===== config.mk =====
export PLATFORM = ihp-sg13g2
export DESIGN_NAME = matrix_3x3_8bit_gen_flat
export DESIGN_NICKNAME = d
export VERILOG_FILES = /design/src/rtl/img_proc_pkg.sv /design/src/rtl/matrix_3x3_8bit_gen_if.sv /design/src/rtl/matrix_3x3_8bit_gen_row_shift.sv /design/src/rtl/matrix_3x3_8bit_gen.sv /design/src/flat_wrapper.sv
export SDC_FILE = /design/constraint.sdc
export NUM_CORES = 1
export LEC_CHECK = 0
export BUFFER_PORTS_ARGS = -buffer_cell sg13g2_buf_2
export CORE_UTILIZATION = 51
export DETAILED_ROUTE_END_ITERATION = 16
export PLACE_DENSITY = 0.89
export SYNTH_ARGS = -nofsm -noshare
export SYNTH_HDL_FRONTEND = slang
export SYNTH_SLANG_ARGS = --single-unit

===== constraint.sdc =====
create_clock -name clock -period 0.95 [get_ports clock]
set_clock_uncertainty 0.1 [all_clocks]
set_input_delay 0.2375 -clock clock [delete_from_list [all_inputs] [get_ports clock]]
set_output_delay 0.2375 -clock clock [all_outputs]
set_load 0.02 [all_outputs]

===== src/rtl/img_proc_pkg.sv =====
// Shared pixel-pipeline definitions for the image processing stages.
package img_proc_pkg;
    localparam int unsigned PIX_W      = 8;
    localparam int unsigned MAX_LINE_W = 1024;
    localparam int unsigned COL_CNT_W  = $clog2(MAX_LINE_W);

    typedef logic [PIX_W-1:0] pix_t;
endpackage


===== src/rtl/matrix_3x3_8bit_gen_if.sv =====
// Stream bundle of the 3x3 window generator: pixel input, line-RAM link and window output.
interface matrix_3x3_8bit_gen_if;
    import img_proc_pkg::*;

    logic per_frame_vsync;
    logic per_frame_href;
    logic per_frame_clken;
    pix_t per_img_y;

    logic line_href;
    logic line_clken;
    pix_t line_shiftin;
    pix_t line_taps0x;
    pix_t line_taps1x;

    logic matrix_frame_vsync;
    logic matrix_frame_href;
    logic matrix_frame_clken;
    pix_t matrix_p11, matrix_p12, matrix_p13;
    pix_t matrix_p21, matrix_p22, matrix_p23;
    pix_t matrix_p31, matrix_p32, matrix_p33;

    modport slave (
        input  per_frame_vsync, per_frame_href, per_frame_clken, per_img_y,
        input  line_taps0x, line_taps1x,
        output line_href, line_clken, line_shiftin,
        output matrix_frame_vsync, matrix_frame_href, matrix_frame_clken,
        output matrix_p11, matrix_p12, matrix_p13,
        output matrix_p21, matrix_p22, matrix_p23,
        output matrix_p31, matrix_p32, matrix_p33
    );

    modport master (
        output per_frame_vsync, per_frame_href, per_frame_clken, per_img_y,
        output line_taps0x, line_taps1x,
        input  line_href, line_clken, line_shiftin,
        input  matrix_frame_vsync, matrix_frame_href, matrix_frame_clken,
        input  matrix_p11, matrix_p12, matrix_p13,
        input  matrix_p21, matrix_p22, matrix_p23,
        input  matrix_p31, matrix_p32, matrix_p33
    );
endinterface


===== src/rtl/matrix_3x3_8bit_gen_row_shift.sv =====
// One window row: 3-deep enabled shift register, p1 oldest column, p3 newest.
module matrix_row_shift
    import img_proc_pkg::*;
(
    input  logic clk_i,
    input  logic rst_ni,
    input  logic en_i,
    input  logic clr_i,
    input  pix_t din_i,
    output pix_t p1_o,
    output pix_t p2_o,
    output pix_t p3_o
);
    pix_t p1_q, p2_q, p3_q;

    always_ff @(posedge clk_i or negedge rst_ni) begin
        if (!rst_ni) begin
            p1_q <= '0;
            p2_q <= '0;
            p3_q <= '0;
        end else if (clr_i) begin
            p1_q <= '0;
            p2_q <= '0;
            p3_q <= '0;
        end else if (en_i) begin
            p1_q <= p2_q;
            p2_q <= p3_q;
            p3_q <= din_i;
        end
    end

    assign p1_o = p1_q;
    assign p2_o = p2_q;
    assign p3_o = p3_q;
endmodule


===== src/rtl/matrix_3x3_8bit_gen.sv =====
// 3x3 window generator fed by a two-line shift RAM; timing delayed 2 cycles to match.
// MATRIX_EDGE_MASK_EN enables zero-padded borders (row masking and per-line window clear).
module matrix_3x3_8bit_gen
    import img_proc_pkg::*;
#(
    parameter int unsigned IMG_W     = 640,
    parameter int unsigned ROW_CNT_W = 11
) (
    input logic                  clock,
    input logic                  rst_n,
    matrix_3x3_8bit_gen_if.slave bus
);
    localparam logic [COL_CNT_W-1:0] ColMax = COL_CNT_W'(IMG_W - 1);

    logic vsync_d1_q, href_d1_q, clken_d1_q;
    logic vsync_d2_q, href_d2_q, clken_d2_q;
    pix_t row3_q;
    logic [COL_CNT_W-1:0] col_cnt_q, col_cnt_d;
    logic [ROW_CNT_W-1:0] row_cnt_q, row_cnt_d;
    pix_t row1_tap, row2_tap;
    logic win_clr;

    assign bus.line_href    = bus.per_frame_href;
    assign bus.line_clken   = bus.per_frame_clken;
    assign bus.line_shiftin = bus.per_img_y;

    always_ff @(posedge clock or negedge rst_n) begin
        if (!rst_n) begin
            vsync_d1_q <= 1'b0;
            href_d1_q  <= 1'b0;
            clken_d1_q <= 1'b0;
            vsync_d2_q <= 1'b0;
            href_d2_q  <= 1'b0;
            clken_d2_q <= 1'b0;
            row3_q     <= '0;
            col_cnt_q  <= '0;
            row_cnt_q  <= '0;
        end else begin
            vsync_d1_q <= bus.per_frame_vsync;
            href_d1_q  <= bus.per_frame_href;
            clken_d1_q <= bus.per_frame_clken;
            vsync_d2_q <= vsync_d1_q;
            href_d2_q  <= href_d1_q;
            clken_d2_q <= clken_d1_q;
            row3_q     <= bus.per_img_y;
            col_cnt_q  <= col_cnt_d;
            row_cnt_q  <= row_cnt_d;
        end
    end

    always_comb begin
        col_cnt_d = col_cnt_q;
        if (!href_d1_q) begin
            col_cnt_d = '0;
        end else if (clken_d1_q && col_cnt_q != ColMax) begin
            col_cnt_d = col_cnt_q + 1'b1;
        end
    end

    // href_d2 still high while href_d1 is low marks the end of a delayed line.
    always_comb begin
        row_cnt_d = row_cnt_q;
        if (!bus.per_frame_vsync) begin
            row_cnt_d = '0;
        end else if (href_d2_q && !href_d1_q && row_cnt_q != '1) begin
            row_cnt_d = row_cnt_q + 1'b1;
        end
    end

`ifdef MATRIX_EDGE_MASK_EN
    assign row1_tap = (row_cnt_q < ROW_CNT_W'(2)) ? '0 : bus.line_taps1x;
    assign row2_tap = (row_cnt_q < ROW_CNT_W'(1)) ? '0 : bus.line_taps0x;
    assign win_clr  = !href_d1_q;
`else
    assign row1_tap = bus.line_taps1x;
    assign row2_tap = bus.line_taps0x;
    assign win_clr  = 1'b0;
`endif

    matrix_row_shift u_row1 (
        .clk_i  (clock),
        .rst_ni (rst_n),
        .en_i   (clken_d1_q),
        .clr_i  (win_clr),
        .din_i  (row1_tap),
        .p1_o   (bus.matrix_p11),
        .p2_o   (bus.matrix_p12),
        .p3_o   (bus.matrix_p13)
    );

    matrix_row_shift u_row2 (
        .clk_i  (clock),
        .rst_ni (rst_n),
        .en_i   (clken_d1_q),
        .clr_i  (win_clr),
        .din_i  (row2_tap),
        .p1_o   (bus.matrix_p21),
        .p2_o   (bus.matrix_p22),
        .p3_o   (bus.matrix_p23)
    );

    matrix_row_shift u_row3 (
        .clk_i  (clock),
        .rst_ni (rst_n),
        .en_i   (clken_d1_q),
        .clr_i  (win_clr),
        .din_i  (row3_q),
        .p1_o   (bus.matrix_p31),
        .p2_o   (bus.matrix_p32),
        .p3_o   (bus.matrix_p33)
    );

    assign bus.matrix_frame_vsync = vsync_d2_q;
    assign bus.matrix_frame_href  = href_d2_q;
    assign bus.matrix_frame_clken = clken_d2_q;
endmodule


===== src/flat_wrapper.sv =====
// flat-port wrapper written by rule: the top's interface ports become plain ports
module matrix_3x3_8bit_gen_flat import img_proc_pkg::*;
#(
    parameter int unsigned IMG_W     = 640,
    parameter int unsigned ROW_CNT_W = 11
)
  (clock, rst_n, bus_per_frame_vsync, bus_per_frame_href, bus_per_frame_clken, bus_per_img_y, bus_line_taps0x, bus_line_taps1x, bus_line_href, bus_line_clken, bus_line_shiftin, bus_matrix_frame_vsync, bus_matrix_frame_href, bus_matrix_frame_clken, bus_matrix_p11, bus_matrix_p12, bus_matrix_p13, bus_matrix_p21, bus_matrix_p22, bus_matrix_p23, bus_matrix_p31, bus_matrix_p32, bus_matrix_p33);
  matrix_3x3_8bit_gen_if bus_i ();
  input logic clock;
  input logic rst_n;
  input wire logic [$bits(bus_i.per_frame_vsync)-1:0] bus_per_frame_vsync;
  input wire logic [$bits(bus_i.per_frame_href)-1:0] bus_per_frame_href;
  input wire logic [$bits(bus_i.per_frame_clken)-1:0] bus_per_frame_clken;
  input wire logic [$bits(bus_i.per_img_y)-1:0] bus_per_img_y;
  input wire logic [$bits(bus_i.line_taps0x)-1:0] bus_line_taps0x;
  input wire logic [$bits(bus_i.line_taps1x)-1:0] bus_line_taps1x;
  output wire logic [$bits(bus_i.line_href)-1:0] bus_line_href;
  output wire logic [$bits(bus_i.line_clken)-1:0] bus_line_clken;
  output wire logic [$bits(bus_i.line_shiftin)-1:0] bus_line_shiftin;
  output wire logic [$bits(bus_i.matrix_frame_vsync)-1:0] bus_matrix_frame_vsync;
  output wire logic [$bits(bus_i.matrix_frame_href)-1:0] bus_matrix_frame_href;
  output wire logic [$bits(bus_i.matrix_frame_clken)-1:0] bus_matrix_frame_clken;
  output wire logic [$bits(bus_i.matrix_p11)-1:0] bus_matrix_p11;
  output wire logic [$bits(bus_i.matrix_p12)-1:0] bus_matrix_p12;
  output wire logic [$bits(bus_i.matrix_p13)-1:0] bus_matrix_p13;
  output wire logic [$bits(bus_i.matrix_p21)-1:0] bus_matrix_p21;
  output wire logic [$bits(bus_i.matrix_p22)-1:0] bus_matrix_p22;
  output wire logic [$bits(bus_i.matrix_p23)-1:0] bus_matrix_p23;
  output wire logic [$bits(bus_i.matrix_p31)-1:0] bus_matrix_p31;
  output wire logic [$bits(bus_i.matrix_p32)-1:0] bus_matrix_p32;
  output wire logic [$bits(bus_i.matrix_p33)-1:0] bus_matrix_p33;
  assign bus_i.per_frame_vsync = bus_per_frame_vsync;
  assign bus_i.per_frame_href = bus_per_frame_href;
  assign bus_i.per_frame_clken = bus_per_frame_clken;
  assign bus_i.per_img_y = bus_per_img_y;
  assign bus_i.line_taps0x = bus_line_taps0x;
  assign bus_i.line_taps1x = bus_line_taps1x;
  assign bus_line_href = bus_i.line_href;
  assign bus_line_clken = bus_i.line_clken;
  assign bus_line_shiftin = bus_i.line_shiftin;
  assign bus_matrix_frame_vsync = bus_i.matrix_frame_vsync;
  assign bus_matrix_frame_href = bus_i.matrix_frame_href;
  assign bus_matrix_frame_clken = bus_i.matrix_frame_clken;
  assign bus_matrix_p11 = bus_i.matrix_p11;
  assign bus_matrix_p12 = bus_i.matrix_p12;
  assign bus_matrix_p13 = bus_i.matrix_p13;
  assign bus_matrix_p21 = bus_i.matrix_p21;
  assign bus_matrix_p22 = bus_i.matrix_p22;
  assign bus_matrix_p23 = bus_i.matrix_p23;
  assign bus_matrix_p31 = bus_i.matrix_p31;
  assign bus_matrix_p32 = bus_i.matrix_p32;
  assign bus_matrix_p33 = bus_i.matrix_p33;
  matrix_3x3_8bit_gen #(.IMG_W(IMG_W), .ROW_CNT_W(ROW_CNT_W)) u_core (.clock(clock), .rst_n(rst_n), .bus(bus_i));
endmodule

==> metrics.csv, run 1 <==
metric,value,unit
synth_area_leader_cell,dfrbpq_1,
cp_data_required_time,0.61,ns
ant_nets,0,
tightest_slew,0.2262,ns
p_sw,0.001938,W
cts_buffer_depth,2,
internal_power,0.008173,W
max_stage_delay,0.21,ns
end_kind,primary output,
grt_pass1_wl,19.78,mm
io_pins,114,
crit_chain,buf_8,
pwr-share-seq,56.9,%
rr_startpoint,u_core.clken_d1_q$_DFF_PN0_,
worstHoldEndpoint,u_core.u_row2.p3_o[5]$_DFFE_PN0P_,
max_freq,1050,MHz
ys_top_cells_by_area,"dfrbpq_1, mux2_1, buf_16",
critPathLaunchType,flip-flop,
status,"finished, violations left",
wl_metal4,138,µm
io_buffers,113,
wl_metal3,5.208,mm
grt_antenna_before_repair,0,
p_clk_share,22.1,%
final_core_utilization,84.85,%
drt_iter0_drc,126,
reg2reg_to,u_core.u_row2.p2_o[7]$_DFFE_PN0P_,
core,0.01138,mm²
clock-root-buffer,buf_4,
reg2reg_depth,3,
layout_commonest_cell,buf_1,
syn-num-nets,205,
final_cells,445,
min-delay-start,bus_line_taps0x[5],
reg2reg_setup_slack,0.05,ns
grtUsagemetal2,24.83,%
hold_viol,0,
p_per_area,1047,mW/mm²
diodes,0,
busiest_layer,Metal2,
die_w,143.1,µm
viasPerCell,5.119,
maxCapViolCount,0,
crit_path_max_fanout,2,
gp_congestion,0.5346,
netlist_area,0.005958,mm²
hold_class,in -> reg,
total_power,0.01011,W
regArea,0.004345,mm²
htreeDepth,4,
wl_metal2,7.868,mm
ys_ff_latch,86,
ir_worst_vdd,0.01427,V
worst_slack,-0.002007,ns
grt_max_degree,17,
min_period_over_period,100.2,%
slew_violations,0,
clk_latency,0.33,ns
switching_share,19.17,%
crit_type,reg -> out,
remaining_drc_errors,0,
critical_path_arrival,0.61,ns
syn_inst,176,
max_slew_margin,90.98,%
cts_tree,built,
critPathTopFamily,flip-flops,
final_area,0.009656,mm²
grt_pass1_vias,2481,
num_rows,28,
postSynthAreaPerCell,33.86,µm²
grt_setup_unrepaired,true,
layout.nets,466,
yosys_warnings,1,
ys_seq_area_share,70.71,%
drt_wl_total,13.22,mm
drive_above_1_share,50.79,%
wl_per_cell,29.70,µm
pwr-share-comb,21.0,%
min_path_cells,2,
place_ws,-0.09193,ns
clock_sinks,86,
dr.pass1.iters,4,
area_delta_synth_final,62.06,%
die_h,143.1,µm
placed_area,0.006902,mm²
leakage,238.4,nW
use_metal3,12.70,%
crit_slowest_cell,dfrbpq_2,
path_clk_slew,0.03,ns
die-area,0.02047,mm²
grtUsageTotal,9.024,%
setup_viol,1,
cts_buffers,17,
cp_num_buf_inv,1,
ys_types,5,
grt-ovfl-total,0,
synth_top_area_share,70.71,%
final_cell_mix,"buf_1, buf_8, dfrbpq_2, mux2_1, buf_2",
fin_crit,0.9520,ns
violations,"max-fanout violations, negative setup slack",
multi_input_area,0.001310,mm²
drv_fanout,1,
place_inst,304,
start_util,52.36,%
dp_hpwl,7.824,mm
fill_cells,310,
dr_total_vias,2278,
tap_cells,0,
metal4_usage,0,%
synth_stat cells:
cell type  count
dfrbpq_1      86
mux2_2         2
mux2_1        70
buf_16         8
buf_1         10
final cells by class:
type	count	share of cell area, %
sequential	86	45.00
clock buffer	17	4.059
clock inverter	10	0.5637
multi-input combinational	72	13.57
timing repair buffer	260	36.81
routing by layer:
metal / up-vias / share of wire [%]
Metal1: 1207 / -
Metal2: 1048 / 60
Metal3: 23 / 39
Metal4: 0 / 1.0
Metal5: - / 0
flip-flops by register name (all words and copies together), names as in the netlist:
signal                         flops
u_core.row3_q                      8
u_core.u_row1.p1_o                 8
u_core.u_row1.p2_o                 8
u_core.u_row1.p3_o                 8
u_core.u_row2.p1_o                 8
u_core.u_row2.p2_o                 8
u_core.u_row2.p3_o                 8
u_core.u_row3.p1_o                 8
u_core.u_row3.p2_o                 8
u_core.u_row3.p3_o                 8
u_core.bus.matrix_frame_clken      1
u_core.bus.matrix_frame_href       1
u_core.bus.matrix_frame_vsync      1
u_core.clken_d1_q                  1
u_core.href_d1_q                   1
u_core.vsync_d1_q                  1
what timing repair did:
item                                   4_1_cts  5_1_grt
hold buffers                                23        3
gates resized for setup                    146        9
setup endpoints to repair                   73       94
setup buffers                               68       20
endpoints found under the hold margin       23        3
how the worst max path moves through the flow:
stage	start	endpoint	cells after the start
floorplan	u_core.clken_d1_q$_DFF_PN0_	u_core.u_row1.p1_o[0]$_DFFE_PN0P_	3
global placement	rst_n	u_core.row3_q[2]$_DFF_PN0_	3
detailed placement	rst_n	u_core.u_row2.p2_o[5]$_DFFE_PN0P_	4
CTS	u_core.u_row1.p3_o[3]$_DFFE_PN0P_	bus_matrix_p13[3]	1
global route	u_core.u_row1.p3_o[2]$_DFFE_PN0P_	bus_matrix_p13[2]	1
finish	u_core.u_row3.p2_o[0]$_DFFE_PN0P_	bus_matrix_p32[0]	1
logic make-up after synthesis:
kind of cell           Yosys count  share of synthesized area (%)
multiplexers                    72                          21.99
buffers and inverters           18                          7.308
flip-flops                      86                          70.71
power groups by stage:
| stage | Sequential (W) | Clock, W | Combinational [W] |
|---|---|---|---|
| 2_1_floorplan | 0.00583 | 0 | 0.000385 |
| 3_3_place_gp | 0.00561 | 0 | 0.00110 |
| 3_5_place_dp | 0.00562 | 0 | 0.00113 |
| 4_1_cts | 0.00573 | 0.00224 | 0.00202 |
| 5_1_grt | 0.00578 | 0.00242 | 0.00225 |
| 6_report | 0.00575 | 0.00223 | 0.00213 |
through the flow:
step	setup TNS (ns)	hold WS [ns]
6_report	-0.002007	0.03381
5_1_grt	-2.347	0.01290
4_1_cts	-0.1366	0.001461
3_5_place_dp	-0.7333	0.08751
3_3_place_gp	0	0.08484
2_1_floorplan	0	0.08358
Note: power is estimated with default switching activity, not from simulation.
==> run 2, diff against run 1 <==
--- a/config.mk
+++ b/config.mk
@@ -5,10 +5,11 @@
 export SDC_FILE = /design/constraint.sdc
 export NUM_CORES = 1
 export LEC_CHECK = 0
+export ABC_AREA = 1
 export BUFFER_PORTS_ARGS = -buffer_cell sg13g2_buf_2
 export CORE_UTILIZATION = 51
 export DETAILED_ROUTE_END_ITERATION = 16
-export PLACE_DENSITY = 0.89
+export PLACE_DENSITY = 0.86
 export SYNTH_ARGS = -nofsm -noshare
 export SYNTH_HDL_FRONTEND = slang
 export SYNTH_SLANG_ARGS = --single-unit
==> metrics.csv, run 2 <==
metric,value,unit,change
crit_slowest_cell,dfrbpq_2,,
ys_ff_latch,86,,unchanged
hold_slack,0.08215,ns,+0.04834 ns
gp_congestion,0.5660,,+5.9%
slew_violations,0,,unchanged
synthMostInstantiatedCell,nand2_2,,
wl_metal3,5.703,mm,+9.5%
synth_xor_area_share,0,%,unchanged
clk_latency,0.33,ns,about the same
hold_class,in -> async,,
final_cell_mix,"nand2_2, buf_8, buf_1, dfrbpq_2, nand2_1",,
worst_slack,-0.02087,ns,-0.01886 ns
reg2reg_to,u_core.u_row3.p2_o[1]$_DFFE_PN0P_,,
synth-simple-area-share,29.98,%,+30 points
layout.nets,609,,+31%
syn_inst,328,,+86%
wl_metal2,9.618,mm,+22%
synth_area_leader_cell,dfrbpq_1,,
fin_crit,0.9709,ns,+0.01886 ns
synth-compound-area-share,0,%,unchanged
wl_metal4,255,µm,+85%
tap_cells,0,,unchanged
ant_nets,0,,unchanged
muxShareOfSynthArea,0,%,-22 points
max_slew_margin,91.87,%,+0.89 points
tightest_slew,0.2040,ns,-0.02226 ns
postSynthAreaPerCell,21.11,µm²,-38%
viasPerCell,5.194,,+1.5%
leakage,295.9,nW,+24%
die-area,0.02296,mm²,+12%
diodes,0,,unchanged
die_w,151.5,µm,+5.9%
ys_top_cells_by_area,"dfrbpq_1, nand2_2, nand2_1",,
dp_hpwl,9.464,mm,+21%
grtUsageTotal,9.313,%,+0.29 points
yosys_warnings,1,,unchanged
status,"finished, violations left",,
rr_startpoint,u_core.clken_d1_q$_DFF_PN0_,,
io_pins,114,,unchanged
end_kind,primary output,,
maxCapViolCount,0,,unchanged
fill_cells,455,,+47%
wl_per_cell,26.49,µm,-11%
grt_pass1_wl,23.90,mm,+21%
final_area,0.01067,mm²,+10%
synth_common_cells,"nand2_2, dfrbpq_1, nand2_1, buf_1, buf_16",,
cts_tree,built,,
tns,-0.06895,ns,-0.06695 ns
grt-ovfl-total,0,,unchanged
die_h,151.5,µm,+5.9%
num_rows,30,,+7.1%
grt_max_degree,17,,unchanged
crit_type,reg -> out,,
critical_path_arrival,0.63,ns,+0.02 ns
total_power,0.009615,W,-4.9%
violations,"max-fanout violations, negative setup slack",,
start_util,52.56,%,+0.20 points
layout_commonest_cell,nand2_2,,
remaining_drc_errors,0,,unchanged
core,0.01317,mm²,+16%
placed_area,0.007916,mm²,+15%
hold_viol,0,,unchanged
ys_types,7,,+2
cp_data_required_time,0.61,ns,about the same
clock_sinks,86,,unchanged
grt_antenna_before_repair,0,,unchanged
cts_buffers,17,,unchanged
reg2reg_setup_slack,0.05,ns,about the same
dr.pass1.iters,4,,unchanged
area_delta_synth_final,54.06,%,
setup_viol,12,,+11
drv_fanout,1,,unchanged
max_freq,1030,MHz,-1.9%
p_per_area,901.4,mW/mm²,-14%
dr_total_vias,3054,,+34%
drt_iter0_drc,198,,+57%
grt_setup_unrepaired,true,,
synth_flop_cell,dfrbpq_1,,
crit_chain,buf_8,,
path_clk_slew,0.04,ns,about the same
ir_worst_vdd,0.01034,V,-28%
critPathTopFamily,flip-flops,,
drive_above_1_share,64.80,%,+14 points
drt_wl_total,15.58,mm,+18%
io_buffers,113,,unchanged
reg2reg_depth,5,,+2
crit_path_max_fanout,3,,+1
cp_num_buf_inv,1,,unchanged
min_period_over_period,102.2,%,+2.0 points
synth_top_area_share,60.85,%,-9.9 points
cts_buffer_depth,2,,unchanged
synth_comb_area_leader,simple AND/OR/NAND/NOR gates,,
syn-num-nets,357,,+74%
clock-root-buffer,buf_4,,
ys_seq_area_share,60.85,%,-9.9 points
grt_pass1_vias,3189,,+29%
critPathLaunchType,flip-flop,,
netlist_area,0.006924,mm²,+16%
max_stage_delay,0.21,ns,about the same
htreeDepth,4,,unchanged
place_ws,0.04666,ns,+0.1386 ns
## run 2: cell count changes in the layout (fill, tap and decap cells not counted), sizes merged
cell | previous run | this run
dlygate4sd3 | 26 | 27
buf | 251 | 248
inv | 10 | 11
mux2 | 72 | 0
nand2 | 0 | 216
## run 2: worst max path at each step
stage / start / to / slack [ns] / depth (start not counted)
after floorplan: u_core.clken_d1_q$_DFF_PN0_ / u_core.u_row1.p2_o[0]$_DFFE_PN0P_ / 0.23 / 5
after global placement: rst_n / u_core.row3_q[4]$_DFF_PN0_ / 0.07 / 2
after detailed placement: u_core.clken_d1_q$_DFF_PN0_ / u_core.u_row2.p1_o[5]$_DFFE_PN0P_ / 0.05 / 6
after CTS: u_core.u_row2.p1_o[2]$_DFFE_PN0P_ / bus_matrix_p21[2] / -0.03 / 1
after global routing: u_core.u_row2.p1_o[5]$_DFFE_PN0P_ / bus_matrix_p21[5] / -0.06 / 1
final: u_core.u_row2.p3_o[5]$_DFFE_PN0P_ / bus_matrix_p23[5] / -0.02 / 1
## run 2: per-stage QoR
step	instances	util [%]
CTS	577	79.45
finish	588	80.98
detailed placement	456	60.10
global placement	456	60.10
global route	588	80.98
floorplan	328	-
## run 2: final cells by class
type | instances | area (µm²) | area share [%]
clock buffer | 17 | 391.9 | 3.674
inverter | 1 | 34.47 | 0.3232
clock inverter | 10 | 54.43 | 0.5103
sequential | 86 | 4347 | 40.76
multi-input combinational | 216 | 2087 | 19.56
timing repair buffer | 258 | 3752 | 35.18
## run 2: cells by family (layout without fill, tap and decap cells)
kind of cell,count (synthesis),count (layout)
buffers and inverters,26,286
AND/OR/NAND/NOR,216,216
flip-flops,86,86
## run 2: where the power goes
part	switching (W)	internal (W)
Clock	0.000937	0.00130
Sequential	0.000186	0.00537
Combinational	0.000768	0.00106
Total	0.00189	0.00772
## run 2: repair_timing
action | in CTS | in global routing
setup buffers | 67 | 11
hold buffers | 27 | 0
hold endpoints to repair | 27 | 0
setup endpoints to repair | 75 | 129
gates resized for setup | 144 | 24
## run 2: routing by layer
layer,share of wire [%],track usage [%]
Metal4,1.6,0.2957
Metal5,0,0
Metal2,62,26.34
Metal3,37,12.41
==> run 3, diff against run 2 <==
--- a/config.mk
+++ b/config.mk
@@ -9,7 +9,7 @@
 export BUFFER_PORTS_ARGS = -buffer_cell sg13g2_buf_2
 export CORE_UTILIZATION = 51
 export DETAILED_ROUTE_END_ITERATION = 16
-export PLACE_DENSITY = 0.86
+export PLACE_DENSITY = 0.81
 export SYNTH_ARGS = -nofsm -noshare
 export SYNTH_HDL_FRONTEND = slang
 export SYNTH_SLANG_ARGS = --single-unit
==> metrics.csv, run 3 (same netlist as run 2, synthesis figures left out) <==
metric,value,unit,change
status,"finished, violations left",,
violations,"max-fanout violations, negative setup slack",,
p_clk_share,23.5,%,+0.2 points
setup_viol,14,,+2
grt-ovfl-total,0,,unchanged
diodes,0,,unchanged
internal_power,0.007725,W,about the same
dr.pass1.iters,4,,unchanged
critPathLaunchType,flip-flop,,
clk_latency,0.34,ns,about the same
slew_violations,0,,unchanged
die_h,151.5,µm,unchanged
ant_nets,0,,unchanged
critPathTopFamily,flip-flops,,
crit_path_max_fanout,3,,unchanged
cts_tree,built,,
crit_type,reg -> out,,
remaining_drc_errors,0,,unchanged
tightest_slew,0.2354,ns,+0.03148 ns
core,0.01317,mm²,unchanged
clock-root-buffer,buf_4,,
drt_wl_total,15.38,mm,-1.3%
final_area,0.01069,mm²,+0.24%
grtUsageTotal,9.343,%,+0.030 points
min_period_over_period,103.3,%,+1.1 points
drt_iter0_drc,159,,-20%
switching_share,19.82,%,+0.15 points
cp_data_required_time,0.61,ns,about the same
crit_slowest_cell,dfrbpq_2,,
cts_buffers,17,,unchanged
viasPerCell,5.045,,-2.9%
num_rows,30,,unchanged
drv_fanout,1,,unchanged
drive_above_1_share,62.29,%,-2.5 points
max_freq,1019,MHz,-1.1%
grt_setup_unrepaired,true,,
gp_congestion,0.5315,,-6.1%
io_buffers,113,,unchanged
leakage,294.3,nW,-0.57%
wl_per_cell,25.54,µm,-3.6%
area_delta_synth_final,54.43,%,
grt_antenna_before_repair,0,,unchanged
pwr-share-comb,18.9,%,about the same
fin_crit,0.9815,ns,+0.01058 ns
final_cell_mix,"nand2_2, buf_8, buf_1, nand2_1, dfrbpq_2",,
grt_max_degree,17,,unchanged
die_w,151.5,µm,unchanged
cp_num_buf_inv,1,,unchanged
cts_buffer_depth,2,,unchanged
placed_area,0.007943,mm²,+0.34%
worst_slack,-0.03145,ns,-0.01058 ns
layout_commonest_cell,nand2_2,,
htreeDepth,4,,unchanged
layout.nets,623,,+2.3%
grt_pass1_wl,23.93,mm,about the same
tap_cells,0,,unchanged
hold_viol,0,,unchanged
end_kind,primary output,,
p_per_area,901.1,mW/mm²,about the same
dr_total_vias,3037,,-0.56%
p_sw,0.001910,W,+0.97%
io_pins,114,,unchanged
dp_hpwl,9.104,mm,-3.8%
hold_class,in -> async,,
path_clk_slew,0.03,ns,about the same
ir_worst_vdd,0.01115,V,+7.9%
die-area,0.02296,mm²,unchanged
max_stage_delay,0.22,ns,about the same
grt_pass1_vias,3198,,+0.28%
crit_chain,buf_8,,
hold_slack,0.04357,ns,-0.03858 ns
start_util,52.56,%,unchanged
critical_path_arrival,0.64,ns,about the same
clock_sinks,86,,unchanged
maxCapViolCount,0,,unchanged
pwr-share-seq,57.6,%,about the same
max_slew_margin,90.61,%,-1.3 points
[run 3: cell types whose count changed in the layout (fill, tap and decap cells not counted), sizes merged]
cell	previous run	this run
buf	248	262
[run 3: final timing paths]
| path | start | cells after the start | slack (ns) | end |
|---|---|---|---|---|
| setup / recovery | u_core.u_row2.p2_o[6]$_DFFE_PN0P_ | 1 | -0.03 | bus_matrix_p22[6] |
| hold / removal | rst_n | 1 | 0.04 | u_core.bus.matrix_frame_href$_DFF_PN0_ |
| setup reg to reg | u_core.clken_d1_q$_DFF_PN0_ | 6 | 0.04 | u_core.u_row3.p1_o[5]$_DFFE_PN0P_ |
| hold reg to reg | u_core.href_d1_q$_DFF_PN0_ | 0 | 0.10 | u_core.bus.matrix_frame_href$_DFF_PN0_ |
| max in group asynchronous | rst_n | 4 | 0.23 | u_core.u_row1.p1_o[5]$_DFFE_PN0P_ |
| min in group clock | u_core.href_d1_q$_DFF_PN0_ | 0 | 0.10 | u_core.bus.matrix_frame_href$_DFF_PN0_ |
[run 3: power groups by stage]
stage | sequential (W) | clock, W | combinational [W]
finish | 0.00555 | 0.00227 | 0.00182
global route | 0.00557 | 0.00244 | 0.00194
CTS | 0.00554 | 0.00227 | 0.00174
detailed placement | 0.00549 | 0 | 0.00103
global placement | 0.00548 | 0 | 0.00101
floorplan | 0.00565 | 0 | 0.000429
[run 3: routing by layer]
layer	track usage, %	routed length [µm]
Metal2	28.21	9842
Metal3	11.32	5300
Metal4	0	235
Metal5	0	0
[run 3: layout make-up]
cell class                 instances  area [µm²]
sequential                        86        4349
inverter                           1       34.47
clock inverter                    10       54.43
timing repair buffer             272        3787
fill                             447        2480
clock buffer                      17       391.9
multi-input combinational        216        2076
[run 3: per-stage QoR]
stage                     worst slack (ns)  setup TNS (ns)  util [%]  total power, W  instances
after global placement             0.06265               0     60.25        0.006491        461
final                             -0.03145         -0.1118     81.17        0.009634        602
after global routing              -0.08738          -3.114     81.17        0.009951        602
after detailed placement           -0.1042         -0.8281     60.30        0.006522        462
after CTS                         -0.03794         -0.5632     79.66        0.009546        583
after floorplan                     0.2326               0         -        0.006078        328
[run 3: what timing repair did]
item,CTS,global route
hold buffers,27,0
resized for setup,144,13
endpoints found under the setup margin,75,98
setup buffers,67,19
cloned,0,0
hold endpoints to repair,27,0
